This design was run with modified .lib files in place of the original ASAP7 PDK's. Gate delays, capacitances and power were changed (see the excerpt below), so these are not the results of the original ASAP7. The PDK's .lef, .gds and wire RC files are unchanged.

===== src/rtl/cpu_control_fsm.sv =====
// cpu_control_fsm: multicycle fetch/decode/exec/mem/writeback controller driving the ALU command port.
// Optional build macro CPU_CTRL_MEM_TIMEOUT_EN adds a memory-wait watchdog with a sticky fault and HALT state.
module cpu_control_fsm #(
    parameter logic [31:0] RESET_PC = 32'h0000_0000
`ifdef CPU_CTRL_MEM_TIMEOUT_EN
    , parameter int unsigned TIMEOUT_CYCLES = 16
`endif
) (
    input  logic        clk,
    input  logic        reset,
    input  logic        imem_ack_in,
    input  logic [31:0] imem_data_in,
    input  logic        dmem_ack_in,
    input  logic [3:0]  alu_nzcv_in,
    output logic        imem_req_out,
    output logic [31:0] pc_out,
    output logic        dmem_req_out,
    output logic        dmem_we_out,
    output logic [3:0]  alu_cmd_out,
    output logic        alu_imm_sel_out,
    output logic [31:0] imm_out,
    output logic [3:0]  rn_out,
    output logic [3:0]  rd_out,
    output logic        reg_we_out,
    output logic [3:0]  flags_out,
    output logic        fault_out
);
    typedef enum logic [2:0] {S_FETCH, S_DECODE, S_EXEC, S_MEM, S_WB, S_HALT} state_t;
    state_t      state_q, state_d;
    logic [31:0] pc_q, pc_d, ir_q, ir_d, br_target;
    logic [3:0]  flags_q, flags_d;
    logic        is_dp, is_ls, is_br, is_test, cond_pass, flag_upd;
    logic        nf, zf, cf, vf;
    assign {nf, zf, cf, vf} = flags_q;
    assign is_dp     = ir_q[27:26] == 2'b00;
    assign is_ls     = ir_q[27:26] == 2'b01;
    assign is_br     = ir_q[27:26] == 2'b10;
    assign is_test   = ir_q[24:23] == 2'b10;
    assign flag_upd  = is_dp && (ir_q[20] || is_test);
    assign br_target = pc_q + 32'd4 + {{6{ir_q[23]}}, ir_q[23:0], 2'b00};
    // Condition code evaluation against the latched flags; 1111 never executes
    always_comb begin
        cond_pass = 1'b0;
        case (ir_q[31:28])
            4'h0: cond_pass = zf;
            4'h1: cond_pass = !zf;
            4'h2: cond_pass = cf;
            4'h3: cond_pass = !cf;
            4'h4: cond_pass = nf;
            4'h5: cond_pass = !nf;
            4'h6: cond_pass = vf;
            4'h7: cond_pass = !vf;
            4'h8: cond_pass = cf && !zf;
            4'h9: cond_pass = !cf || zf;
            4'hA: cond_pass = nf == vf;
            4'hB: cond_pass = nf != vf;
            4'hC: cond_pass = !zf && (nf == vf);
            4'hD: cond_pass = zf || (nf != vf);
            4'hE: cond_pass = 1'b1;
            default: cond_pass = 1'b0;
        endcase
    end
`ifdef CPU_CTRL_MEM_TIMEOUT_EN
    localparam int CW = $clog2(TIMEOUT_CYCLES + 1);
    logic [CW-1:0] cnt_q, cnt_d;
    logic          fault_q, fault_d, wait_ack, timeout_hit;
    assign wait_ack    = (state_q == S_FETCH && !imem_ack_in) || (state_q == S_MEM && !dmem_ack_in);
    assign timeout_hit = wait_ack && cnt_q == CW'(TIMEOUT_CYCLES - 1);
    assign cnt_d       = wait_ack ? cnt_q + 1'b1 : '0;
    assign fault_d     = fault_q || timeout_hit;
    assign fault_out   = fault_q;
    // Watchdog counter and sticky fault flag
    always_ff @(posedge clk or posedge reset) begin
        if (reset) begin
            cnt_q   <= '0;
            fault_q <= 1'b0;
        end else begin
            cnt_q   <= cnt_d;
            fault_q <= fault_d;
        end
    end
`else
    assign fault_out = 1'b0;
`endif
    // Next-state, PC, instruction and flag update logic
    always_comb begin
        state_d = state_q;
        pc_d    = pc_q;
        ir_d    = ir_q;
        flags_d = flags_q;
        case (state_q)
            S_FETCH: begin
                if (imem_ack_in) begin
                    ir_d    = imem_data_in;
                    state_d = S_DECODE;
                end
            end
            S_DECODE: begin
                if (cond_pass && ir_q[27:26] != 2'b11) state_d = S_EXEC;
                else begin
                    pc_d    = pc_q + 32'd4;
                    state_d = S_FETCH;
                end
            end
            S_EXEC: begin
                flags_d = flag_upd ? alu_nzcv_in : flags_q;
                pc_d    = is_br ? br_target : pc_q;
                state_d = is_br ? S_FETCH : is_dp ? S_WB : S_MEM;
            end
            S_MEM: begin
                if (dmem_ack_in) begin
                    pc_d    = ir_q[20] ? pc_q : pc_q + 32'd4;
                    state_d = ir_q[20] ? S_WB : S_FETCH;
                end
            end
            S_WB: begin
                pc_d    = pc_q + 32'd4;
                state_d = S_FETCH;
            end
            default: state_d = state_q;
        endcase
`ifdef CPU_CTRL_MEM_TIMEOUT_EN
        if (timeout_hit) state_d = S_HALT;
`endif
    end
    // Architectural state registers
    always_ff @(posedge clk or posedge reset) begin
        if (reset) begin
            state_q <= S_FETCH;
            pc_q    <= RESET_PC;
            ir_q    <= '0;
            flags_q <= '0;
        end else begin
            state_q <= state_d;
            pc_q    <= pc_d;
            ir_q    <= ir_d;
            flags_q <= flags_d;
        end
    end
    assign imem_req_out    = state_q == S_FETCH;
    assign dmem_req_out    = state_q == S_MEM;
    assign dmem_we_out     = state_q == S_MEM && !ir_q[20];
    assign alu_cmd_out     = (state_q == S_EXEC && is_dp) ? ir_q[24:21] :
                             ((state_q == S_EXEC && is_ls) || state_q == S_MEM) ? 4'b0100 : 4'b0000;
    assign alu_imm_sel_out = (state_q == S_EXEC && (is_dp ? ir_q[25] : is_ls)) || state_q == S_MEM;
    assign reg_we_out      = state_q == S_WB && !(is_dp && is_test);
    assign pc_out          = pc_q;
    assign flags_out       = flags_q;
    assign imm_out         = {20'd0, ir_q[11:0]};
    assign rn_out          = ir_q[19:16];
    assign rd_out          = ir_q[15:12];
endmodule


===== config.mk =====
export PLATFORM = asap7
export DESIGN_NAME = cpu_control_fsm
export DESIGN_NICKNAME = d
export VERILOG_FILES = /design/src/rtl/cpu_control_fsm.sv
export SDC_FILE = /design/constraint.sdc
export NUM_CORES = 1
export LEC_CHECK = 0
export BUFFER_PORTS_ARGS = -buffer_cell BUFx2_ASAP7_75t_R
export CORE_MARGIN = 1
export CORE_UTILIZATION = 40
export CORNER = TC
export CTS_CLUSTER_DIAMETER = 15
export DETAILED_ROUTE_END_ITERATION = 16
export PLACE_DENSITY = 0.59
export SLEW_MARGIN = 20
export SYNTH_ARGS = -nofsm -noshare
export SYNTH_HDL_FRONTEND = slang
export SYNTH_SLANG_ARGS = --single-unit
export TC_NLDM_LIB_FILES = /design/modified/asap7sc7p5t_AO_RVT_TT_nldm_211120.lib /design/modified/asap7sc7p5t_INVBUF_RVT_TT_nldm_220122.lib /design/modified/asap7sc7p5t_OA_RVT_TT_nldm_211120.lib /design/modified/asap7sc7p5t_SIMPLE_RVT_TT_nldm_211120.lib /design/modified/asap7sc7p5t_SEQ_RVT_TT_nldm_220123.lib

===== constraint.sdc =====
# times in ps, capacitances in fF
create_clock -name clk -period 1100 [get_ports clk]
set_input_delay 275 -clock clk [delete_from_list [all_inputs] [get_ports clk]]
set_output_delay 275 -clock clk [all_outputs]
set_load 2 [all_outputs]

===== asap7_excerpts/config.mk =====
# Some lines of asap7/config.mk
# The design's config.mk overrides what is set with ?=.
export DONT_USE_CELLS          = *x1p*_ASAP7* *xp*_ASAP7*
export DONT_USE_CELLS          += SDF* ICG*
export MIN_ROUTING_LAYER       ?= M2
export MIN_CLK_ROUTING_LAYER   ?= M4
export MAX_ROUTING_LAYER       ?= M7

===== asap7_excerpts/tech.lef =====
# Some lines of asap7/lef/asap7_tech_1x_201209.lef
LAYER M2
  TYPE ROUTING ;
  DIRECTION HORIZONTAL ;
  WIDTH 0.018 ;
  PITCH 0.045 0.036 ;
END M2
LAYER M3
  TYPE ROUTING ;
  DIRECTION VERTICAL ;
  PITCH 0.036 ;
  WIDTH 0.018 ;
END M3
LAYER M4
  TYPE ROUTING ;
  DIRECTION HORIZONTAL ;
  PITCH 0.048 ;
  WIDTH 0.024 ;
END M4
LAYER M5
  TYPE ROUTING ;
  DIRECTION VERTICAL ;
  PITCH 0.048 ;
  WIDTH 0.024 ;
END M5
LAYER M6
  TYPE ROUTING ;
  DIRECTION HORIZONTAL ;
  PITCH 0.064 ;
  WIDTH 0.032 ;
END M6
LAYER M7
  TYPE ROUTING ;
  DIRECTION VERTICAL ;
  PITCH 0.064 ;
  WIDTH 0.032 ;
  TYPE ROUTING ;
  DIRECTION VERTICAL ;
END M7
# Some lines of asap7/lef/asap7sc7p5t_28_R_1x_220121a.lef
SITE asap7sc7p5t
  CLASS CORE ;
  SIZE 0.054 BY 0.270 ;
END asap7sc7p5t

===== asap7_excerpts/setRC.tcl =====
# Some lines of asap7/setRC.tcl
# kohm/um and fF/um, for estimates until the routed wires are extracted.
set_layer_rc -layer M2 -resistance 4.62311E-02 -capacitance 1.84542E-01
set_layer_rc -layer M3 -resistance 3.63251E-02 -capacitance 1.53955E-01
set_layer_rc -layer M4 -resistance 2.03083E-02 -capacitance 1.89434E-01
set_layer_rc -layer M5 -resistance 1.93005E-02 -capacitance 1.71593E-01
set_layer_rc -layer M6 -resistance 1.18619E-02 -capacitance 1.76146E-01
set_layer_rc -layer M7 -resistance 1.25311E-02 -capacitance 1.47030E-01
set_wire_rc -signal -resistance 3.23151E-02 -capacitance 1.73323E-01
set_wire_rc -clock -resistance 5.13971E-02 -capacitance 1.44549E-01

===== asap7_excerpts/modified/cells.lib =====
/* modified .lib (not the original values) */
/* An excerpt, not the whole library; the values are the modified ones that the flow read. Cells:
   for some kinds of gate, the type with the most instances after synthesis of the first run. It
   also covers part of the worst setup path after layout of the first run. Delay tables are given
   for some arcs of that path, cut to the rows and columns near its slews and loads. Where several
   tables fit an arc's edges, the slowest sets its delay; tables that set no delay on this path are
   left out. Further tables are examples, with their first few index points only. All files have the
   units and conditions of the first. Other cells, attributes and tables are omitted. */
/* /design/modified/asap7sc7p5t_AO_RVT_TT_nldm_211120.lib (modified) */
library (asap7sc7p5t_AO_RVT_TT_nldm_211120) {
  delay_model : table_lookup;
  capacitive_load_unit (1,ff);
  leakage_power_unit : "1pW";
  time_unit : "1ps";
  voltage_unit : "1V";
  nom_voltage : 0.7;
  lu_table_template (delay_template_7x7_x1) {
    variable_1 : input_net_transition;
    variable_2 : total_output_net_capacitance;
  }
  cell (AO21x1_ASAP7_75t_R) {
    area : 0.08748;
    leakage_power () {
      value : 144.386;
    }
    pin (Y) {
      direction : output;
      function : "(A1 * A2) + (B)";
      max_capacitance : 46.08;
      timing () {
        related_pin : "A2";
        timing_sense : positive_unate;
        timing_type : combinational;
        cell_rise (delay_template_7x7_x1) {
          index_1 ("5, 10, 20, 40");
          index_2 ("0.72, 1.44");
          values ( \
            "22.8532, 27.3429", \
            "24.9277, 29.4084", \
            "28.8634, 33.3278", \
            "34.3184, 38.9005" \
          );
        }
      }
    }
    pin (A1) {
      direction : input;
      capacitance : 0.66723;
      rise_capacitance : 0.66723;
      fall_capacitance : 0.656975;
    }
    pin (A2) {
      direction : input;
      capacitance : 0.684024;
      rise_capacitance : 0.684024;
      fall_capacitance : 0.683532;
    }
    pin (B) {
      direction : input;
      capacitance : 0.684884;
      rise_capacitance : 0.677412;
      fall_capacitance : 0.684884;
    }
  }
}
/* /design/modified/asap7sc7p5t_INVBUF_RVT_TT_nldm_220122.lib (modified) */
library (asap7sc7p5t_INVBUF_RVT_TT_nldm_211120) {
  lu_table_template (delay_template_7x7_x1) {
    variable_1 : input_net_transition;
    variable_2 : total_output_net_capacitance;
  }
  cell (BUFx2_ASAP7_75t_R) {
    area : 0.0729;
    leakage_power () {
      value : 154.161;
    }
    pin (Y) {
      direction : output;
      function : "A";
      max_capacitance : 92.16;
      timing () {
        related_pin : "A";
        timing_sense : positive_unate;
        timing_type : combinational;
        cell_rise (delay_template_7x7_x1) {
          index_1 ("5, 10");
          index_2 ("1.44, 2.88, 5.76");
          values ( \
            "34.7924, 41.6042, 53.8792", \
            "38.4445, 45.1133, 57.6132" \
          );
        }
      }
    }
    pin (A) {
      direction : input;
      capacitance : 0.528936;
      rise_capacitance : 0.528936;
      fall_capacitance : 0.528888;
    }
  }
  cell (INVx1_ASAP7_75t_R) {
    area : 0.04374;
    leakage_power () {
      value : 64.4601;
    }
    pin (Y) {
      direction : output;
      function : "!A";
      max_capacitance : 46.08;
      timing () {
        related_pin : "A";
        timing_sense : negative_unate;
        timing_type : combinational;
        cell_rise (delay_template_7x7_x1) {
          index_1 ("5, 10");
          index_2 ("0.72, 1.44");
          values ( \
            "9.39372, 13.3841", \
            "11.8311, 15.7976" \
          );
        }
      }
    }
    pin (A) {
      direction : input;
      capacitance : 0.644725;
      rise_capacitance : 0.644725;
      fall_capacitance : 0.644433;
    }
  }
}
/* /design/modified/asap7sc7p5t_OA_RVT_TT_nldm_211120.lib (modified) */
library (asap7sc7p5t_OA_RVT_TT_nldm_211120) {
  lu_table_template (delay_template_7x7_x1) {
    variable_1 : input_net_transition;
    variable_2 : total_output_net_capacitance;
  }
  power_lut_template (power_template_7x7_x1) {
    variable_1 : input_transition_time;
    variable_2 : total_output_net_capacitance;
  }
  cell (OA211x2_ASAP7_75t_R) {
    area : 0.11664;
    pin (Y) {
      direction : output;
      function : "(A1 * B * C) + (A2 * B * C)";
      max_capacitance : 92.16;
      timing () {
        related_pin : "B";
        timing_sense : positive_unate;
        timing_type : combinational;
        when : "(A1 * A2 * C)";
        cell_fall (delay_template_7x7_x1) {
          index_1 ("5, 10, 20");
          index_2 ("1.44, 2.88, 5.76");
          values ( \
            "47.3715, 52.7838, 61.4617", \
            "49.7278, 55.1854, 63.8122", \
            "54.1833, 59.6147, 68.2999" \
          );
        }
      }
    }
    pin (A1) {
      direction : input;
      capacitance : 0.678448;
      rise_capacitance : 0.671541;
      fall_capacitance : 0.678448;
    }
    pin (A2) {
      direction : input;
      capacitance : 0.718502;
      rise_capacitance : 0.718145;
      fall_capacitance : 0.718502;
    }
    pin (B) {
      direction : input;
      capacitance : 0.547399;
      rise_capacitance : 0.547399;
      fall_capacitance : 0.538693;
    }
    pin (C) {
      direction : input;
      capacitance : 0.562191;
      rise_capacitance : 0.562191;
      fall_capacitance : 0.55024;
    }
  }
  cell (OA21x2_ASAP7_75t_R) {
    area : 0.10206;
    leakage_power () {
      value : 151.149;
    }
    pin (Y) {
      direction : output;
      function : "(A1 * B) + (A2 * B)";
      max_capacitance : 92.16;
      internal_power () {
        related_pin : "B";
        when : "(!A1 * A2)";
        rise_power (power_template_7x7_x1) {
          index_1 ("5, 10, 20");
          index_2 ("1.44, 2.88, 5.76");
          values ( \
            "0.11671, 0.12235, 0.128072", \
            "0.114222, 0.119692, 0.12556", \
            "0.11141, 0.113942, 0.120316" \
          );
        }
      }
    }
    pin (A1) {
      direction : input;
      capacitance : 0.771011;
      rise_capacitance : 0.760532;
      fall_capacitance : 0.771011;
    }
    pin (A2) {
      direction : input;
      capacitance : 0.812998;
      rise_capacitance : 0.811654;
      fall_capacitance : 0.812998;
    }
    pin (B) {
      direction : input;
      capacitance : 0.795989;
      rise_capacitance : 0.795989;
      fall_capacitance : 0.785504;
    }
  }
  cell (OA31x2_ASAP7_75t_R) {
    area : 0.2187;
    pin (Y) {
      direction : output;
      function : "(A1 * B1) + (A2 * B1) + (A3 * B1)";
      max_capacitance : 92.16;
      timing () {
        related_pin : "B1";
        timing_sense : positive_unate;
        timing_type : combinational;
        when : "(A1 * !A2 * !A3)";
        cell_fall (delay_template_7x7_x1) {
          index_1 ("10, 20");
          index_2 ("2.88, 5.76");
          values ( \
            "43.5884, 52.2675", \
            "48.6805, 57.3651" \
          );
        }
      }
    }
    pin (A1) {
      direction : input;
      capacitance : 1.22564;
      rise_capacitance : 1.20313;
      fall_capacitance : 1.22564;
    }
    pin (A2) {
      direction : input;
      capacitance : 1.23198;
      rise_capacitance : 1.21173;
      fall_capacitance : 1.23198;
    }
    pin (A3) {
      direction : input;
      capacitance : 1.47846;
      rise_capacitance : 1.47846;
      fall_capacitance : 1.47642;
    }
    pin (B1) {
      direction : input;
      capacitance : 0.697502;
      rise_capacitance : 0.697502;
      fall_capacitance : 0.686728;
    }
  }
}
/* /design/modified/asap7sc7p5t_SIMPLE_RVT_TT_nldm_211120.lib (modified) */
library (asap7sc7p5t_SIMPLE_RVT_TT_nldm_211120) {
  lu_table_template (delay_template_7x7_x1) {
    variable_1 : input_net_transition;
    variable_2 : total_output_net_capacitance;
  }
  power_lut_template (power_template_7x7_x1) {
    variable_1 : input_transition_time;
    variable_2 : total_output_net_capacitance;
  }
  cell (AND2x2_ASAP7_75t_R) {
    area : 0.08748;
    leakage_power () {
      value : 161.769;
    }
    pin (Y) {
      direction : output;
      function : "(A * B)";
      max_capacitance : 92.16;
      timing () {
        related_pin : "A";
        timing_sense : positive_unate;
        timing_type : combinational;
        cell_rise (delay_template_7x7_x1) {
          index_1 ("5, 10");
          index_2 ("1.44, 2.88, 5.76");
          values ( \
            "20.9951, 24.8666, 31.5929", \
            "22.3038, 26.1636, 32.9159" \
          );
        }
      }
    }
    pin (A) {
      direction : input;
      capacitance : 0.502659;
      rise_capacitance : 0.502659;
      fall_capacitance : 0.488907;
    }
    pin (B) {
      direction : input;
      capacitance : 0.547375;
      rise_capacitance : 0.547066;
      fall_capacitance : 0.547375;
    }
  }
  cell (MAJx2_ASAP7_75t_R) {
    area : 0.13122;
    leakage_power () {
      value : 292.995;
    }
    pin (Y) {
      direction : output;
      function : "(A * B) + (A * C) + (B * C)";
      max_capacitance : 92.16;
      timing () {
        related_pin : "A";
        timing_sense : positive_unate;
        timing_type : combinational;
        cell_rise (delay_template_7x7_x1) {
          index_1 ("5, 10, 20");
          index_2 ("1.44, 2.88");
          values ( \
            "27.4762, 32.3518", \
            "29.3465, 34.2124", \
            "33.4478, 38.2947" \
          );
        }
      }
    }
    pin (A) {
      direction : input;
      capacitance : 0.555785;
      rise_capacitance : 0.555446;
      fall_capacitance : 0.555785;
    }
    pin (B) {
      direction : input;
      capacitance : 1.04877;
      rise_capacitance : 1.04046;
      fall_capacitance : 1.04877;
    }
    pin (C) {
      direction : input;
      capacitance : 0.891879;
      rise_capacitance : 0.891879;
      fall_capacitance : 0.891106;
    }
  }
  cell (NAND2x1_ASAP7_75t_R) {
    area : 0.08748;
    leakage_power () {
      value : 74.8131;
    }
    pin (Y) {
      direction : output;
      function : "(!A) + (!B)";
      max_capacitance : 46.08;
      timing () {
        related_pin : "A";
        timing_sense : negative_unate;
        timing_type : combinational;
        cell_rise (delay_template_7x7_x1) {
          index_1 ("5, 10");
          index_2 ("0.72, 1.44, 2.88");
          values ( \
            "13.6978, 17.6105, 25.2421", \
            "15.9621, 20.0033, 27.6094" \
          );
        }
      }
    }
    pin (A) {
      direction : input;
      capacitance : 0.980281;
      rise_capacitance : 0.980281;
      fall_capacitance : 0.944431;
    }
    pin (B) {
      direction : input;
      capacitance : 0.980428;
      rise_capacitance : 0.978955;
      fall_capacitance : 0.980428;
    }
  }
  cell (NOR2x1_ASAP7_75t_R) {
    area : 0.08748;
    leakage_power () {
      value : 70.574;
    }
    pin (Y) {
      direction : output;
      function : "(!A * !B)";
      max_capacitance : 46.08;
    }
    pin (A) {
      direction : input;
      capacitance : 1.31178;
      rise_capacitance : 1.2625;
      fall_capacitance : 1.31178;
    }
    pin (B) {
      direction : input;
      capacitance : 1.33251;
      rise_capacitance : 1.33251;
      fall_capacitance : 1.32927;
    }
  }
  cell (NOR2x2_ASAP7_75t_R) {
    area : 0.1458;
    pin (Y) {
      direction : output;
      function : "(!A * !B)";
      max_capacitance : 92.16;
      timing () {
        related_pin : "B";
        timing_sense : negative_unate;
        timing_type : combinational;
        cell_rise (delay_template_7x7_x1) {
          index_1 ("80, 160");
          index_2 ("5.76, 11.52");
          values ( \
            "61.6036, 87.4299", \
            "79.9667, 114.933" \
          );
        }
      }
    }
    pin (A) {
      direction : input;
      capacitance : 2.52933;
      rise_capacitance : 2.44006;
      fall_capacitance : 2.52933;
    }
    pin (B) {
      direction : input;
      capacitance : 2.68659;
      rise_capacitance : 2.68659;
      fall_capacitance : 2.67701;
    }
  }
  cell (OR3x1_ASAP7_75t_R) {
    area : 0.08748;
    leakage_power () {
      value : 113.604;
    }
    pin (Y) {
      direction : output;
      function : "(A) + (B) + (C)";
      max_capacitance : 46.08;
    }
    pin (A) {
      direction : input;
      capacitance : 0.739386;
      rise_capacitance : 0.739386;
      fall_capacitance : 0.736765;
    }
    pin (B) {
      direction : input;
      capacitance : 0.691328;
      rise_capacitance : 0.677179;
      fall_capacitance : 0.691328;
    }
    pin (C) {
      direction : input;
      capacitance : 0.691685;
      rise_capacitance : 0.676216;
      fall_capacitance : 0.691685;
    }
  }
  cell (OR4x1_ASAP7_75t_R) {
    area : 0.10206;
    pin (Y) {
      direction : output;
      function : "(A) + (B) + (C) + (D)";
      max_capacitance : 46.08;
      timing () {
        related_pin : "A";
        timing_sense : positive_unate;
        timing_type : combinational;
        cell_fall (delay_template_7x7_x1) {
          index_1 ("40, 80");
          index_2 ("1.44, 2.88, 5.76");
          values ( \
            "56.7144, 65.0112, 79.0506", \
            "67.9507, 76.8054, 91.2625" \
          );
        }
      }
    }
    pin (A) {
      direction : input;
      capacitance : 0.745219;
      rise_capacitance : 0.745219;
      fall_capacitance : 0.740622;
    }
    pin (B) {
      direction : input;
      capacitance : 0.689819;
      rise_capacitance : 0.676343;
      fall_capacitance : 0.689819;
    }
    pin (C) {
      direction : input;
      capacitance : 0.684721;
      rise_capacitance : 0.671286;
      fall_capacitance : 0.684721;
    }
    pin (D) {
      direction : input;
      capacitance : 0.70904;
      rise_capacitance : 0.69349;
      fall_capacitance : 0.70904;
    }
  }
  cell (TIEHIx1_ASAP7_75t_R) {
    area : 0.04374;
    leakage_power () {
      value : 0.68393;
    }
    pin (H) {
      direction : output;
      function : "1";
    }
  }
  cell (XNOR2x2_ASAP7_75t_R) {
    area : 0.16038;
    leakage_power () {
      value : 354.805;
    }
    pin (Y) {
      direction : output;
      function : "(A * B) + (!A * !B)";
      max_capacitance : 92.16;
      internal_power () {
        related_pin : "B";
        when : "!A";
        rise_power (power_template_7x7_x1) {
          index_1 ("5, 10, 20");
          index_2 ("1.44, 2.88, 5.76");
          values ( \
            "0.440722, 0.447776, 0.454708", \
            "0.437159, 0.44392, 0.450599", \
            "0.431912, 0.438673, 0.445731" \
          );
        }
      }
    }
    pin (A) {
      direction : input;
      capacitance : 0.894843;
      rise_capacitance : 0.890922;
      fall_capacitance : 0.894843;
    }
    pin (B) {
      direction : input;
      capacitance : 0.86512;
      rise_capacitance : 0.86512;
      fall_capacitance : 0.768908;
    }
  }
  cell (XOR2x2_ASAP7_75t_R) {
    area : 0.16038;
    pin (Y) {
      direction : output;
      function : "(A * !B) + (!A * B)";
      max_capacitance : 92.16;
      timing () {
        related_pin : "B";
        timing_sense : negative_unate;
        timing_type : combinational;
        when : "A";
        cell_rise (delay_template_7x7_x1) {
          index_1 ("5, 10, 20, 40");
          index_2 ("1.44, 2.88");
          values ( \
            "43.5962, 48.6752", \
            "45.9284, 51.0078", \
            "50.5708, 55.6495", \
            "58.445, 63.6119" \
          );
        }
      }
    }
    pin (A) {
      direction : input;
      capacitance : 0.84717;
      rise_capacitance : 0.772015;
      fall_capacitance : 0.84717;
    }
    pin (B) {
      direction : input;
      capacitance : 0.894269;
      rise_capacitance : 0.894269;
      fall_capacitance : 0.88719;
    }
  }
}
/* /design/modified/asap7sc7p5t_SEQ_RVT_TT_nldm_220123.lib (modified) */
library (asap7sc7p5t_SEQ_RVT_TT_nldm_220123) {
  lu_table_template (delay_template_7x7) {
    variable_1 : input_net_transition;
    variable_2 : total_output_net_capacitance;
  }
  power_lut_template (passive_power_template_7x1) {
    variable_1 : input_transition_time;
  }
  cell (DFFASRHQNx1_ASAP7_75t_R) {
    area : 0.37908;
    leakage_power () {
      value : 305.868;
    }
    pin (QN) {
      direction : output;
      function : "IQN";
      max_capacitance : 46.08;
      timing () {
        related_pin : "CLK";
        timing_sense : non_unate;
        timing_type : rising_edge;
        cell_fall (delay_template_7x7) {
          index_1 ("20, 40, 80");
          index_2 ("2.88, 5.76, 11.52");
          values ( \
            "95.4442, 113.174, 141.714", \
            "102.926, 120.66, 149.221", \
            "113.777, 131.517, 160.082" \
          );
        }
      }
    }
    pin (CLK) {
      direction : input;
      capacitance : 0.518447;
      rise_capacitance : 0.518447;
      fall_capacitance : 0.516428;
      internal_power () {
        when : "(!D * !RESETN * !SETN * !QN)";
        rise_power (passive_power_template_7x1) {
          index_1 ("5, 10");
          values ( \
            "0.146858, 0.145259" \
          );
        }
      }
    }
    pin (D) {
      direction : input;
      capacitance : 0.62908;
      rise_capacitance : 0.62908;
      fall_capacitance : 0.625806;
    }
    pin (RESETN) {
      direction : input;
      capacitance : 0.828565;
      rise_capacitance : 0.828565;
      fall_capacitance : 0.825803;
    }
    pin (SETN) {
      direction : input;
      capacitance : 1.20898;
      rise_capacitance : 1.20651;
      fall_capacitance : 1.20898;
    }
    ff (IQN,IQNN) {
      clear : "!SETN";
      clocked_on : "CLK";
      next_state : "!D";
      preset : "!RESETN";
    }
  }
}

The following results are with the modified .lib, not the original.
* Cells and area after synthesis of the first run, for the excerpt's cell types
** Cells by type
- BUFx2 :: number 109, area of all instances 7.946 sq um
- OA21x2 :: number 89, area of all instances 9.083 sq um
- INVx1 :: number 89, area of all instances 3.893 sq um
- AO21x1 :: number 86, area of all instances 7.523 sq um
- NAND2x1 :: number 71, area of all instances 6.211 sq um
- DFFASRHQNx1 :: number 69, area of all instances 26.157 sq um
- XNOR2x2 :: number 53, area of all instances 8.500 sq um
- OR3x1 :: number 50, area of all instances 4.374 sq um
- AND2x2 :: number 45, area of all instances 3.937 sq um
- OA211x2 :: number 28, area of all instances 3.266 sq um
- NOR2x1 :: number 27, area of all instances 2.362 sq um
- OR4x1 :: number 23, area of all instances 2.347 sq um
- XOR2x2 :: number 11, area of all instances 1.764 sq um
- MAJx2 :: number 9, area of all instances 1.181 sq um
- OA31x2 :: number 8, area of all instances 1.750 sq um
- NOR2x2 :: number 1, area of all instances 0.146 sq um
- TIEHIx1 :: number 1, area of all instances 0.044 sq um
- other types (27) :: number 201, area of all instances 23.926 sq um
- all cells :: number 970, area of all instances 114.409 sq um

* Cell delays on the worst setup path of the routed design of the first run
Loads are pin plus wire capacitance. Wire resistance can move a delay away from a plain table lookup.
** Launch
- Kind :: register to register
- Clock arrival at the launching flip-flop :: 147.5 ps
** Arc by arc
- DFFASRHQNx1 :: timing arc CLK to QN, transitions rise to fall, input wire delay 0.0 ps, slew at the input 57.5 ps, load capacitance 7.93 fF, cell delay 135.9 ps, output arrival 283.4 ps
- OR5x2 :: timing arc A to Y, transitions fall to fall, input wire delay 0.4 ps, slew at the input 96.4 ps, load capacitance 7.85 fF, cell delay 109.8 ps, output arrival 393.6 ps
- OR5x1 :: timing arc D to Y, transitions fall to fall, input wire delay 1.8 ps, slew at the input 59.2 ps, load capacitance 9.57 fF, cell delay 115.0 ps, output arrival 510.5 ps
- NOR2x2 :: timing arc B to Y, transitions fall to rise, input wire delay 1.7 ps, slew at the input 103.3 ps, load capacitance 9.45 fF, cell delay 84.8 ps, output arrival 597.0 ps
- NOR3x1 :: timing arc B to Y, transitions rise to fall, input wire delay 0.8 ps, slew at the input 114.5 ps, load capacitance 0.86 fF, cell delay 55.1 ps, output arrival 652.9 ps
- OR4x1 :: timing arc A to Y, transitions fall to fall, input wire delay 0.1 ps, slew at the input 52.9 ps, load capacitance 2.63 fF, cell delay 67.2 ps, output arrival 720.2 ps
- OR2x2 :: timing arc B to Y, transitions fall to fall, input wire delay 0.3 ps, slew at the input 36.0 ps, load capacitance 0.79 fF, cell delay 38.7 ps, output arrival 759.2 ps
- OA31x2 :: timing arc B1 to Y, transitions fall to fall, input wire delay 0.1 ps, slew at the input 12.1 ps, load capacitance 5.01 fF, cell delay 50.9 ps, output arrival 810.2 ps
- OR4x2 :: timing arc A to Y, transitions fall to fall, input wire delay 0.4 ps, slew at the input 35.6 ps, load capacitance 4.77 fF, cell delay 72.8 ps, output arrival 883.4 ps
- AO211x2 :: timing arc A1 to Y, transitions fall to fall, input wire delay 0.6 ps, slew at the input 39.5 ps, load capacitance 0.63 fF, cell delay 38.4 ps, output arrival 922.4 ps
- OA211x2 :: timing arc B to Y, transitions fall to fall, input wire delay 0.0 ps, slew at the input 13.3 ps, load capacitance 1.06 fF, cell delay 49.7 ps, output arrival 972.2 ps
- XOR2x2 :: timing arc B to Y, transitions fall to rise, input wire delay 0.1 ps, slew at the input 18.9 ps, load capacitance 0.77 fF, cell delay 47.7 ps, output arrival 1020.0 ps
- AO21x1 :: timing arc A2 to Y, transitions rise to rise, input wire delay 0.1 ps, slew at the input 14.5 ps, load capacitance 0.71 fF, cell delay 26.6 ps, output arrival 1046.7 ps
** End of the path
- Arrival time :: 1046.8 ps
- Required time :: 1223.7 ps
- Slack :: 177.0 ps

The following results are with the modified .lib, not the original.
==> results of run 1 <==
==> logic make-up after synthesis <==
family | share of synthesized area
and+or+nand+nor | 0.272
AOI/OAI and AO/OA | 0.285
buffers and inverters | 0.110
DFF | 0.229
xor gates and xnor gates | 0.0897
adders and majority gates | 0.0139
other | 0.000765
==> worst min-delay path, stage by stage (launching register included) <==
cell	delay, ps
DFFASRHQNx1	92
NAND2x1	17
OA21x2	25
==> metal layers <==
metal / routed length, um / up-vias / GRT usage
M7: 0 / - / 0
M3: 1360 / 479 / 0.188
M2: 1130 / 5108 / 0.218
M4: 198 / 87 / 0.0193
M5: 71 / 0 / 0.0184
M6: 0 / 0 / 0
M1: - / 3441 / -
==> layout make-up <==
type	count	area (um2)
fill	1571	158
multi-input combinational	695	75.6
sequential	69	26.2
timing repair buffer	116	9.01
tie	92	4.02
inverter	89	3.92
tap	124	3.62
clock buffer	9	0.919
clock inverter	7	0.627
==> power by group <==
group,internal (W),leakage (nW),switching [W]
logic,0.00000212,124,0.00000639
registers,0.0000256,11.8,0.000000159
clock network,0.0000141,2.15,0.0000355
total,0.0000418,138,0.0000421
==> synth_stat cells, types with 4 or more instances <==
cell	n	area, um2
BUFx2	109	7.95
NAND3x1	7	1.12
AOI221x1	5	1.02
OR5x1	13	1.52
OR3x1	50	4.37
AO31x2	4	0.933
BUFx6f	4	0.583
OA21x2	89	9.08
DFFASRHQNx1	69	26.2
AND5x1	5	0.583
OR4x1	23	2.35
AND3x1	41	3.59
OA211x2	28	3.27
AO221x1	9	1.31
OAI21x1	24	2.80
AND4x1	18	1.84
OA31x2	8	1.75
AOI21x1	23	2.68
XNOR2x2	53	8.50
NOR2x1	27	2.36
NAND2x1	71	6.21
MAJx2	9	1.18
AO21x1	86	7.52
INVx1	89	3.89
AND2x2	45	3.94
OR2x2	24	2.10
XOR2x2	11	1.76
==> cell usage in the layout (no fill, tap or decap), drive strengths merged, types with 11 or more instances in the layout <==
master	n
AOI21	23
DFFASRHQN	69
AND3	41
OA21	89
TIELO	23
INV	96
OR3	50
AND4	18
NAND2	71
BUF	125
AND2	45
OAI21	24
OR5	14
NOR2	28
OR4	24
OA211	28
XNOR2	53
TIEHI	69
XOR2	11
AO21	86
OR2	24
==> worst paths after layout <==
check	start	cells after the start	slack (ps)	endpoint
max	pc_out[2]	12	177	pc_out[28]
min	ir_q[28]	2	102	ir_q[28]
max reg2reg	pc_out[2]	12	177	pc_out[28]
min reg2reg	ir_q[28]	2	102	ir_q[28]
max in group asynchronous	reset	4	696	pc_out[19]
min in group asynchronous	reset	2	160	pc_out[3]
==> flip-flops by register name (all words and copies together), names as in the netlist <==
signal / cells
ir_q: 32
flags_out: 4
state_q: 3
pc_out: 30
==> through the flow <==
stage	utilization	power, W	hold slack, ps	setup slack (ps)
3_5_place_dp	0.432	0.0000349	104	192
6_report	0.439	0.0000839	102	177
2_1_floorplan	-	0.0000332	99.9	247
4_1_cts	0.437	0.0000847	102	178
3_3_place_gp	0.432	0.0000350	103	199
5_1_grt	0.439	0.0000882	106	151
==> summary.md, run 1 <==
| Metric | Value |
|---|---|
| Outcome | finished clean |
| Top_reg_cell synth | DFFASRHQNx1 |
| RSZ-0062 raised after global routing | false |
| Detail Route Antenna Nets | 0 |
| Synthesized instance count | 970 |
| Pre-antenna DRT Iters | 4 |
| Hold/Removal Path Class | reg2reg |
| Critical Path, Cell by Cell | OR5x2 > OR5x1 > NOR2x2 > NOR3x1 > OR4x1 > OR2x2 > OA31x2 > OR4x2 > AO211x2 > OA211x2 > XOR2x2 > AO21x1 |
| Post-CTS sizing | 0 |
| Rows | 62 |
| Synth unique cells | 44 |
| Register bit total from synthesis | 69 |
| Post-Layout Cell Count | 1201 |
| WP data arrival | 1047 ps |
| Leakage | 138 nW |
| Initial Utilization | 0.406 |
| Detailed router's first-iteration violation count | 167 |
| Core area | 282 um2 |
| CTS root buffer | BUFx4 |
| P&R area growth vs syn | 8.25% |
| TritonCTS Sinks | 69 |
| Detailed-route wire length | 2760 um |
| Die area | 358 um2 |
| Grt ovf | 0 |
| CTS tree | done |
| Max Fclk | 1080 MHz |
| Hold Fails Final Rpt | 0 |
| Final GP Congestion | 0.577 |
| Via density | 7.59 |
| DP Cell Count | 1183 |
| Final #Nets | 1114 |
| Total track usage | 0.0914 |
| Cell area after layout | 124 um2 |
| Setup crit start kind | flop |
| Drt wl/cell | 2.30 um |
| Fraction of layout cells with a size suffix above 1 | 0.386 |
| Final setup TNS | 0 ps |
| Number of global-route vias before repair | 8018 |
| Max FO, Critical Path | 8 |
| Post-route minimum period | 923 ps |
| Crit. End Element | flop |
| WP data required | 1224 ps |
| First-pass GRT wire length | 4210 um |
| Delay-heaviest family, CP | simple AND/OR/NAND/NOR gates |
| Die W | 18.9 um |
| Max clock buf depth | 2 |
| # DRC | 0 |
| Kind of critical path | reg2reg |
| Seq/Total Area, Yosys | 0.229 |
| Avg Inst Size Synth | 0.118 um2 |
| Relative slew margins | 0.359 |
| Die height | 18.9 um |
| Clock Latency Late Sink | 149 ps |
| Ys Warns | 1 |
| CTS buffer count | 9 |
| Max_cap viols | 0 |
| Diode count | 0 |
| Top Ports | 126 |
| Async SR Flop Fraction | 1.00 |
| Detailed Place HPWL | 2110 um |
| Crit share post-route | 0.839 |
| Mapped cell area | 114 um2 |
| P per Cell Area | 678 mW/mm2 |
| # hold bufs at CTS | 0 |
| Placed Area | 122 um2 |
| Via Count | 9115 |
| Largest net degree at the start of global routing | 37 |
| Htree depth | 3 |
| Worst slew pin tran | 205 ps |
| Max VDD drop | 0.398 mV |
| Postcts setup bufs | 0 |
| Slew Limit Fails | 0 |
| Worst path bufs/invs | 0 |
| Clock transition at path regs | 58 ps |
| Crit-path max cell delay | 136 ps |
| CP max stage cell | DFFASRHQNx1 |
| Port Buf Inserts | 102 |
| Endpoints failing setup | 0 |
| Worst clock skew | 10.7 ps |
Power figures use the tool's default switching activity.
==> run 2, diff against run 1 <==
--- a/config.mk
+++ b/config.mk
@@ -11,7 +11,7 @@
 export CORNER = TC
 export CTS_CLUSTER_DIAMETER = 15
 export DETAILED_ROUTE_END_ITERATION = 16
-export PLACE_DENSITY = 0.59
+export PLACE_DENSITY = 0.61
 export SLEW_MARGIN = 20
 export SYNTH_ARGS = -nofsm -noshare
 export SYNTH_HDL_FRONTEND = slang
==> constraint.sdc (replaced) <==
# times in ps, capacitances in fF
create_clock -name clk -period 750 [get_ports clk]
set_input_delay 187.5 -clock clk [delete_from_list [all_inputs] [get_ports clk]]
set_output_delay 187.5 -clock clk [all_outputs]
set_load 2 [all_outputs]
The following results are with the modified .lib, not the original.
==> run 2 against run 1 <==
The run now ends with setup timing unresolved. Hold slack got worse by 37 ps. Register-to-register slack worse by 230 ps. Core utilization rose by 3.6 points. Maximum frequency rose by 15%. Combinational power is 42% higher. Clock power increased by 51%. Via count up 4.0%. Sequential cell count is the same. Routed wire length is 2.5% higher. Die area unchanged. Setup slack got worse by 230 ps. Clock-buffer cell count unchanged.
==> summary.md, run 2 (synthesized netlist as in run 1, its figures left out) <==
| Metric | Value |
|---|---|
| Outcome | finished, violations left (was finished clean) |
| Violated checks | setup timing |
| Clock transition at path regs | 63 ps (was 58 ps) |
| Crit. End Element | flop (unchanged) |
| CTS tree | done (unchanged) |
| Rows | 62 (unchanged) |
| HP Start | alu_nzcv_in[0] (was ir_q[28]) |
| Commonest non-fill, non-tap cell in the layout | BUFx2 (unchanged) |
| Clock Latency Late Sink | 151 ps (was 149 ps) |
| Cell area after layout | 134 um2 (was 124 um2) |
| DP Cell Count | 1270 (was 1183) |
| WP data arrival | 934 ps (was 1047 ps) |
| Hold Fails Final Rpt | 0 (unchanged) |
| Die area | 358 um2 (unchanged) |
| P&R area growth vs syn | 17.0% (was 8.25%) |
| Largest Register | ir_q (unchanged) |
| Wire length on M3 | 1400 um (was 1360 um) |
| Via Count | 9482 (was 9115) |
| Reg2Reg Setup Slack | -55 ps (was 177 ps) |
| Diode count | 0 (unchanged) |
| Core area | 282 um2 (unchanged) |
| CTS root buffer | BUFx4 (unchanged) |
| Final core utilization | 0.475 (was 0.439) |
| Critical Path, Cell by Cell | OR5x2 > OR5x2 > OA211x2 > AO21x1 > OR4x1 > AO211x2 > OA31x2 > OR4x2 > AO211x2 > OA211x2 > XOR2x2 > AO21x1 (was OR5x2 > OR5x1 > NOR2x2 > NOR3x1 > OR4x1 > OR2x2 > OA31x2 > OR4x2 > AO211x2 > OA211x2 > XOR2x2 > AO21x1) |
| Hold slack | 65.0 ps (was 102 ps) |
| Total track usage | 0.0952 (was 0.0914) |
| Register area | 26.2 um2 (unchanged) |
| Grt ovf | 0 (unchanged) |
| Area of the multi-input gates | 76.2 um2 (was 75.6 um2) |
| Max VDD drop | 0.610 mV (was 0.398 mV) |
| Worst clock skew | 11.3 ps (was 10.7 ps) |
| Reg2Reg Capture Point | pc_out[28] (unchanged) |
| Final GP Congestion | 0.588 (was 0.577) |
| Pre-antenna DRT Iters | 4 (unchanged) |
| Max clock buf depth | 2 (unchanged) |
| Drt wl/cell | 2.18 um (was 2.30 um) |
| # hold bufs at CTS | 0 (unchanged) |
| FF-to-FF Start | pc_out[4] (was pc_out[2]) |
| Max FO, Critical Path | 6 (was 8) |
| Via density | 7.32 (was 7.59) |
| Kind of critical path | reg2reg (unchanged) |
| First-pass GRT wire length | 4390 um (was 4210 um) |
| WP data required | 879 ps (was 1224 ps) |
| Crit-path max cell delay | 101 ps (was 136 ps) |
| Htree depth | 3 (unchanged) |
| Max reg flops | 32 (unchanged) |
| Detailed Place HPWL | 2250 um (was 2110 um) |
| Initial Utilization | 0.406 (unchanged) |
| RSZ-0062 raised after global routing | true (was false) |
| Placed Area | 130 um2 (was 122 um2) |
| CP max stage cell | OR5x2 (was DFFASRHQNx1) |
| Post-route minimum period | 805 ps (was 923 ps) |
| Worst path bufs/invs | 0 (unchanged) |
| Hold/Removal Path Class | in2reg (was reg2reg) |
| Setup crit start kind | flop (unchanged) |
| CTS buffer count | 9 (unchanged) |
| Die height | 18.9 um (unchanged) |
| Number of global-route vias before repair | 8670 (was 8018) |
| M2 WL | 1090 um (was 1130 um) |
| Delay-heaviest family, CP | simple AND/OR/NAND/NOR gates (unchanged) |
| Max_cap viols | 0 (unchanged) |
| Detailed-route wire length | 2830 um (was 2760 um) |
| Worst hold stages | 2 (unchanged) |
| Fillers | 1568 (was 1571) |
| Post-Layout Cell Count | 1296 (was 1201) |
| # DRC | 0 (unchanged) |
| Top Ports | 126 (unchanged) |
| Crit share post-route | 1.07 (was 0.839) |
| Port Buf Inserts | 102 (unchanged) |
| Die W | 18.9 um (unchanged) |
| Largest net degree at the start of global routing | 36 (was 37) |
| Leakage | 164 nW (was 138 nW) |
| Reg2Reg Depth | 12 (unchanged) |
| Relative slew margins | 0.350 (was 0.359) |
| DP Worst Slack | -66.2 ps (was 192 ps) |
| Hold Crit Endpoint | flags_out[0] (was ir_q[28]) |
| M4 wire length | 241 um (was 198 um) |
| Detailed router's first-iteration violation count | 165 (was 167) |
| Worst slew pin tran | 208 ps (was 205 ps) |
| Max Fclk | 1240 MHz (was 1080 MHz) |
| Slew Limit Fails | 0 (unchanged) |
| Most frequent cells in the layout | BUFx2, BUFx3, OA21x2 (was BUFx2, OA21x2, INVx1) |
| Final #Nets | 1209 (was 1114) |
| TritonCTS Sinks | 69 (unchanged) |
| Endpoints failing setup | 17 (was 0) |
| Fraction of layout cells with a size suffix above 1 | 0.447 (was 0.386) |
| Detail Route Antenna Nets | 0 (unchanged) |
| P per Cell Area | 934 mW/mm2 (was 678 mW/mm2) |
| Final worst slack | -54.9 ps (was 177 ps) |
run 2: final cells by class:
cell class	instances	area share
Tap cell	124	0.0270
Sequential cell	69	0.195
Timing Repair Buffer	211	0.134
Clock inverter	7	0.00849
Multi-Input combinational cell	695	0.569
Tie cell	92	0.0301
Clock buffer	9	0.00686
Inverter	89	0.0293
run 2: worst max-delay path by stage:
stage / startpoint / end / slack (ps) / cells past startpoint
floorplan: pc_out[4] / pc_out[28] / -92 / 14
global placement: pc_out[6] / pc_out[31] / -59 / 13
detailed placement: pc_out[6] / pc_out[31] / -66 / 13
CTS: pc_out[2] / pc_out[28] / -61 / 14
global route: pc_out[3] / pc_out[31] / -76 / 13
finish: pc_out[4] / pc_out[28] / -55 / 12
run 2: timing repair:
action / 4_1_cts / 5_1_grt
gates resized for setup: 4 / 19
setup buffers: 2 / 8
setup endpoints to repair: 20 / 21
pin swaps: 11 / 39
run 2: power breakdown:
part	internal, W	total, W	switching, W
Sequential	0.0000375	0.0000376	0.0000000557
Clock	0.0000213	0.0000751	0.0000538
Combinational	0.00000272	0.0000123	0.00000946
Total	0.0000615	0.000125	0.0000633
run 2: worst register-to-register path, stage delays in order (launching register included):
cell         delay (ps)
DFFASRHQNx1          99
OR5x2                94
OR5x2               103
OA211x2              56
AO21x1               41
OR4x1                63
AO211x2              43
OA31x2               44
OR4x2                75
AO211x2              41
OA211x2              50
XOR2x2               47
AO21x1               27
run 2: routing by layer:
| layer | GRT usage | share of wire | vias to the layer above |
|---|---|---|---|
| M4 | 0.0218 | 0.085 | 88 |
| M7 | 0 | 0 | - |
| M1 | - | - | 3630 |
| M3 | 0.196 | 0.50 | 515 |
| M5 | 0.0280 | 0.032 | 0 |
| M2 | 0.217 | 0.39 | 5249 |
| M6 | 0 | 0 | 0 |
run 2: metrics by stage:
step / TNS [ps] / power [W]
after floorplan: -615 / 0.0000486
after global placement: -584 / 0.0000512
after detailed placement: -649 / 0.0000512
after CTS: -636 / 0.000126
after global routing: -753 / 0.000131
final: -417 / 0.000125
==> run 3, diff against run 2 <==
--- a/config.mk
+++ b/config.mk
@@ -12,6 +12,7 @@
 export CTS_CLUSTER_DIAMETER = 15
 export DETAILED_ROUTE_END_ITERATION = 16
 export PLACE_DENSITY = 0.61
+export SETUP_SLACK_MARGIN = 5.0
 export SLEW_MARGIN = 20
 export SYNTH_ARGS = -nofsm -noshare
 export SYNTH_HDL_FRONTEND = slang
The following results are with the modified .lib, not the original.
==> run 3 against run 2 <==
The flow still finishes with violations (setup timing). Core utilization decreased by 0.16 points. Cell area decreased by 0.33%. Cell count about the same. Combinational power about the same. Non-clock buffer count decreased by 1. Sequential cell count unchanged. Sequential share of layout area increased by 0.064 points. Critical endpoint is now pc_out[31]. Highest routed layer unchanged.
==> summary.md, run 3 (synthesized netlist as in run 1, its figures left out) <==
| Metric | Value |
|---|---|
| Detail Route Antenna Nets | 0 (unchanged) |
| Commonest non-fill, non-tap cell in the layout | BUFx2 (unchanged) |
| P&R area growth vs syn | 16.6% (was 17.0%) |
| Pre-antenna DRT Iters | 4 (unchanged) |
| TritonCTS Sinks | 69 (unchanged) |
| Clock transition at path regs | 59 ps (was 63 ps) |
| CTS tree | done (unchanged) |
| P per Cell Area | 922 mW/mm2 (was 934 mW/mm2) |
| Rows | 62 (unchanged) |
| Final worst slack | -63.5 ps (was -54.9 ps) |
| FF-to-FF Start | pc_out[2] (was pc_out[4]) |
| Crit share post-route | 1.08 (was 1.07) |
| Clock Latency Late Sink | 149 ps (was 151 ps) |
| Final #Nets | 1208 (was 1209) |
| Top Metal Used | M5 (unchanged) |
| Top Ports | 126 (unchanged) |
| Largest net degree at the start of global routing | 37 (was 36) |
| First-pass GRT wire length | 4380 um (was 4390 um) |
| Total track usage | 0.0947 (was 0.0952) |
| Max VDD drop | 0.567 mV (was 0.610 mV) |
| Detailed router's first-iteration violation count | 214 (was 165) |
| DP Worst Slack | -66.8 ps (was -66.2 ps) |
| Worst hold stages | 2 (unchanged) |
| Via Count | 9522 (was 9482) |
| Leakage | 164 nW (about the same) |
| Violated checks | setup timing (unchanged) |
| Number of global-route vias before repair | 8674 (was 8670) |
| Crit. End Element | flop (unchanged) |
| Wire length on M3 | 1370 um (was 1400 um) |
| Outcome | finished, violations left (unchanged) |
| M2 WL | 1150 um (was 1090 um) |
| RSZ-0062 raised after global routing | true (unchanged) |
| M4 wire length | 219 um (was 241 um) |
| Core area | 282 um2 (unchanged) |
| Port Buf Inserts | 102 (unchanged) |
| Htree depth | 3 (unchanged) |
| Final core utilization | 0.473 (was 0.475) |
| Reg2Reg Depth | 13 (was 12) |
| Endpoints failing setup | 17 (unchanged) |
| Die area | 358 um2 (unchanged) |
| Max reg flops | 32 (unchanged) |
| Die height | 18.9 um (unchanged) |
| Worst Setup SP | pc_out[2] (was pc_out[4]) |
| Detailed-route wire length | 2810 um (was 2830 um) |
| Reg2Reg Setup Slack | -64 ps (was -55 ps) |
| Worst clock skew | 9.85 ps (was 11.3 ps) |
| WP data arrival | 960 ps (was 934 ps) |
| Grt ovf | 0 (unchanged) |
| WP data required | 897 ps (was 879 ps) |
| Setup crit start kind | flop (unchanged) |
| Worst slew pin tran | 209 ps (was 208 ps) |
| Post-route minimum period | 814 ps (was 805 ps) |
| # DRC | 0 (unchanged) |
| Final GP Congestion | 0.600 (was 0.588) |
| Overall power | 0.000123 W (was 0.000125 W) |
| Kind of critical path | reg2reg (unchanged) |
| CTS buffer count | 9 (unchanged) |
| Hold Fails Final Rpt | 0 (unchanged) |
| Drt wl/cell | 2.17 um (was 2.18 um) |
| Max_cap viols | 0 (unchanged) |
| Die W | 18.9 um (unchanged) |
| Relative slew margins | 0.348 (was 0.350) |
| Most frequent cells in the layout | BUFx2, BUFx3, OA21x2 (unchanged) |
| Fraction of layout cells with a size suffix above 1 | 0.448 (was 0.447) |
| Hold Crit Endpoint | flags_out[3] (was flags_out[0]) |
| Post-Layout Cell Count | 1295 (was 1296) |
| Slew Limit Fails | 0 (unchanged) |
| Hold/Removal Path Class | in2reg (unchanged) |
| Max FO, Critical Path | 6 (unchanged) |
| Detailed Place HPWL | 2220 um (was 2250 um) |
| DP Cell Count | 1271 (was 1270) |
| # hold bufs at CTS | 0 (unchanged) |
| Largest Register | ir_q (unchanged) |
| HP Start | alu_nzcv_in[3] (was alu_nzcv_in[0]) |
| Initial Utilization | 0.406 (unchanged) |
| Max clock buf depth | 2 (unchanged) |
| Diode count | 0 (unchanged) |
| Reg2Reg Capture Point | pc_out[31] (was pc_out[28]) |
| Max Fclk | 1230 MHz (was 1240 MHz) |
| Fillers | 1568 (unchanged) |
| Via density | 7.35 (was 7.32) |
| CTS root buffer | BUFx4 (unchanged) |
[run 3: changes by cell type in the layout (fill, tap and decap cells not counted), sizes merged]
cell     change
CKINVDC      -2
INV          +1
[run 3: layout make-up]
type	instances	area [um2]	share of cell area
Timing Repair Buffer	210	17.8	0.133
Sequential cell	69	26.2	0.196
Inverter	89	3.92	0.0294
Clock inverter	6	0.569	0.00426
Clock buffer	10	1.04	0.00776
Multi-Input combinational cell	695	76.4	0.572
Tie cell	92	4.02	0.0302
Tap cell	124	3.62	0.0271
[run 3: how the worst max path moves through the flow]
stage	endpoint
floorplan	pc_out[28]
global placement	pc_out[31]
detailed placement	pc_out[31]
CTS	pc_out[31]
global route	pc_out[31]
finish	pc_out[31]
[run 3: metal layers]
metal | vias up | global-route usage
M1 | 3629 | -
M2 | 5288 | 0.227
M3 | 514 | 0.192
M4 | 91 | 0.0186
M5 | 0 | 0.0238
M6 | 0 | 0
M7 | - | 0
[run 3: repair_timing]
| item | 4_1_cts | 5_1_grt |
|---|---|---|
| resized for setup | 19 | 4 |
| setup endpoints to repair | 21 | 26 |
| setup buffers | 4 | 4 |
| pin swaps | 49 | 22 |
[run 3: stage by stage]
| stage | hold slack (ps) | setup TNS, ps | area (um2) |
|---|---|---|---|
| 2_1_floorplan | 99.9 | -615 | 119 |
| 3_3_place_gp | 103 | -552 | 130 |
| 3_5_place_dp | 103 | -617 | 130 |
| 4_1_cts | 61.3 | -405 | 133 |
| 5_1_grt | 55.3 | -764 | 133 |
| 6_report | 68.2 | -436 | 133 |
[run 3: power breakdown]
part           internal (W)  switching [W]
Clock             0.0000223      0.0000508
Sequential        0.0000375   0.0000000913
Combinational    0.00000279     0.00000940
[run 3: worst max-delay path: stages, from the launching register on]
cell and delay, ps:
DFFASRHQNx1 100, OR5x2 95, OR5x2 101, BUFx6f 62
OA31x2 43, OR4x1 57, AO221x1 49, NAND3x1 32
AOI221x1 37, OR3x1 47, OA211x2 56, AND3x1 28
OR4x1 48, OA211x2 52
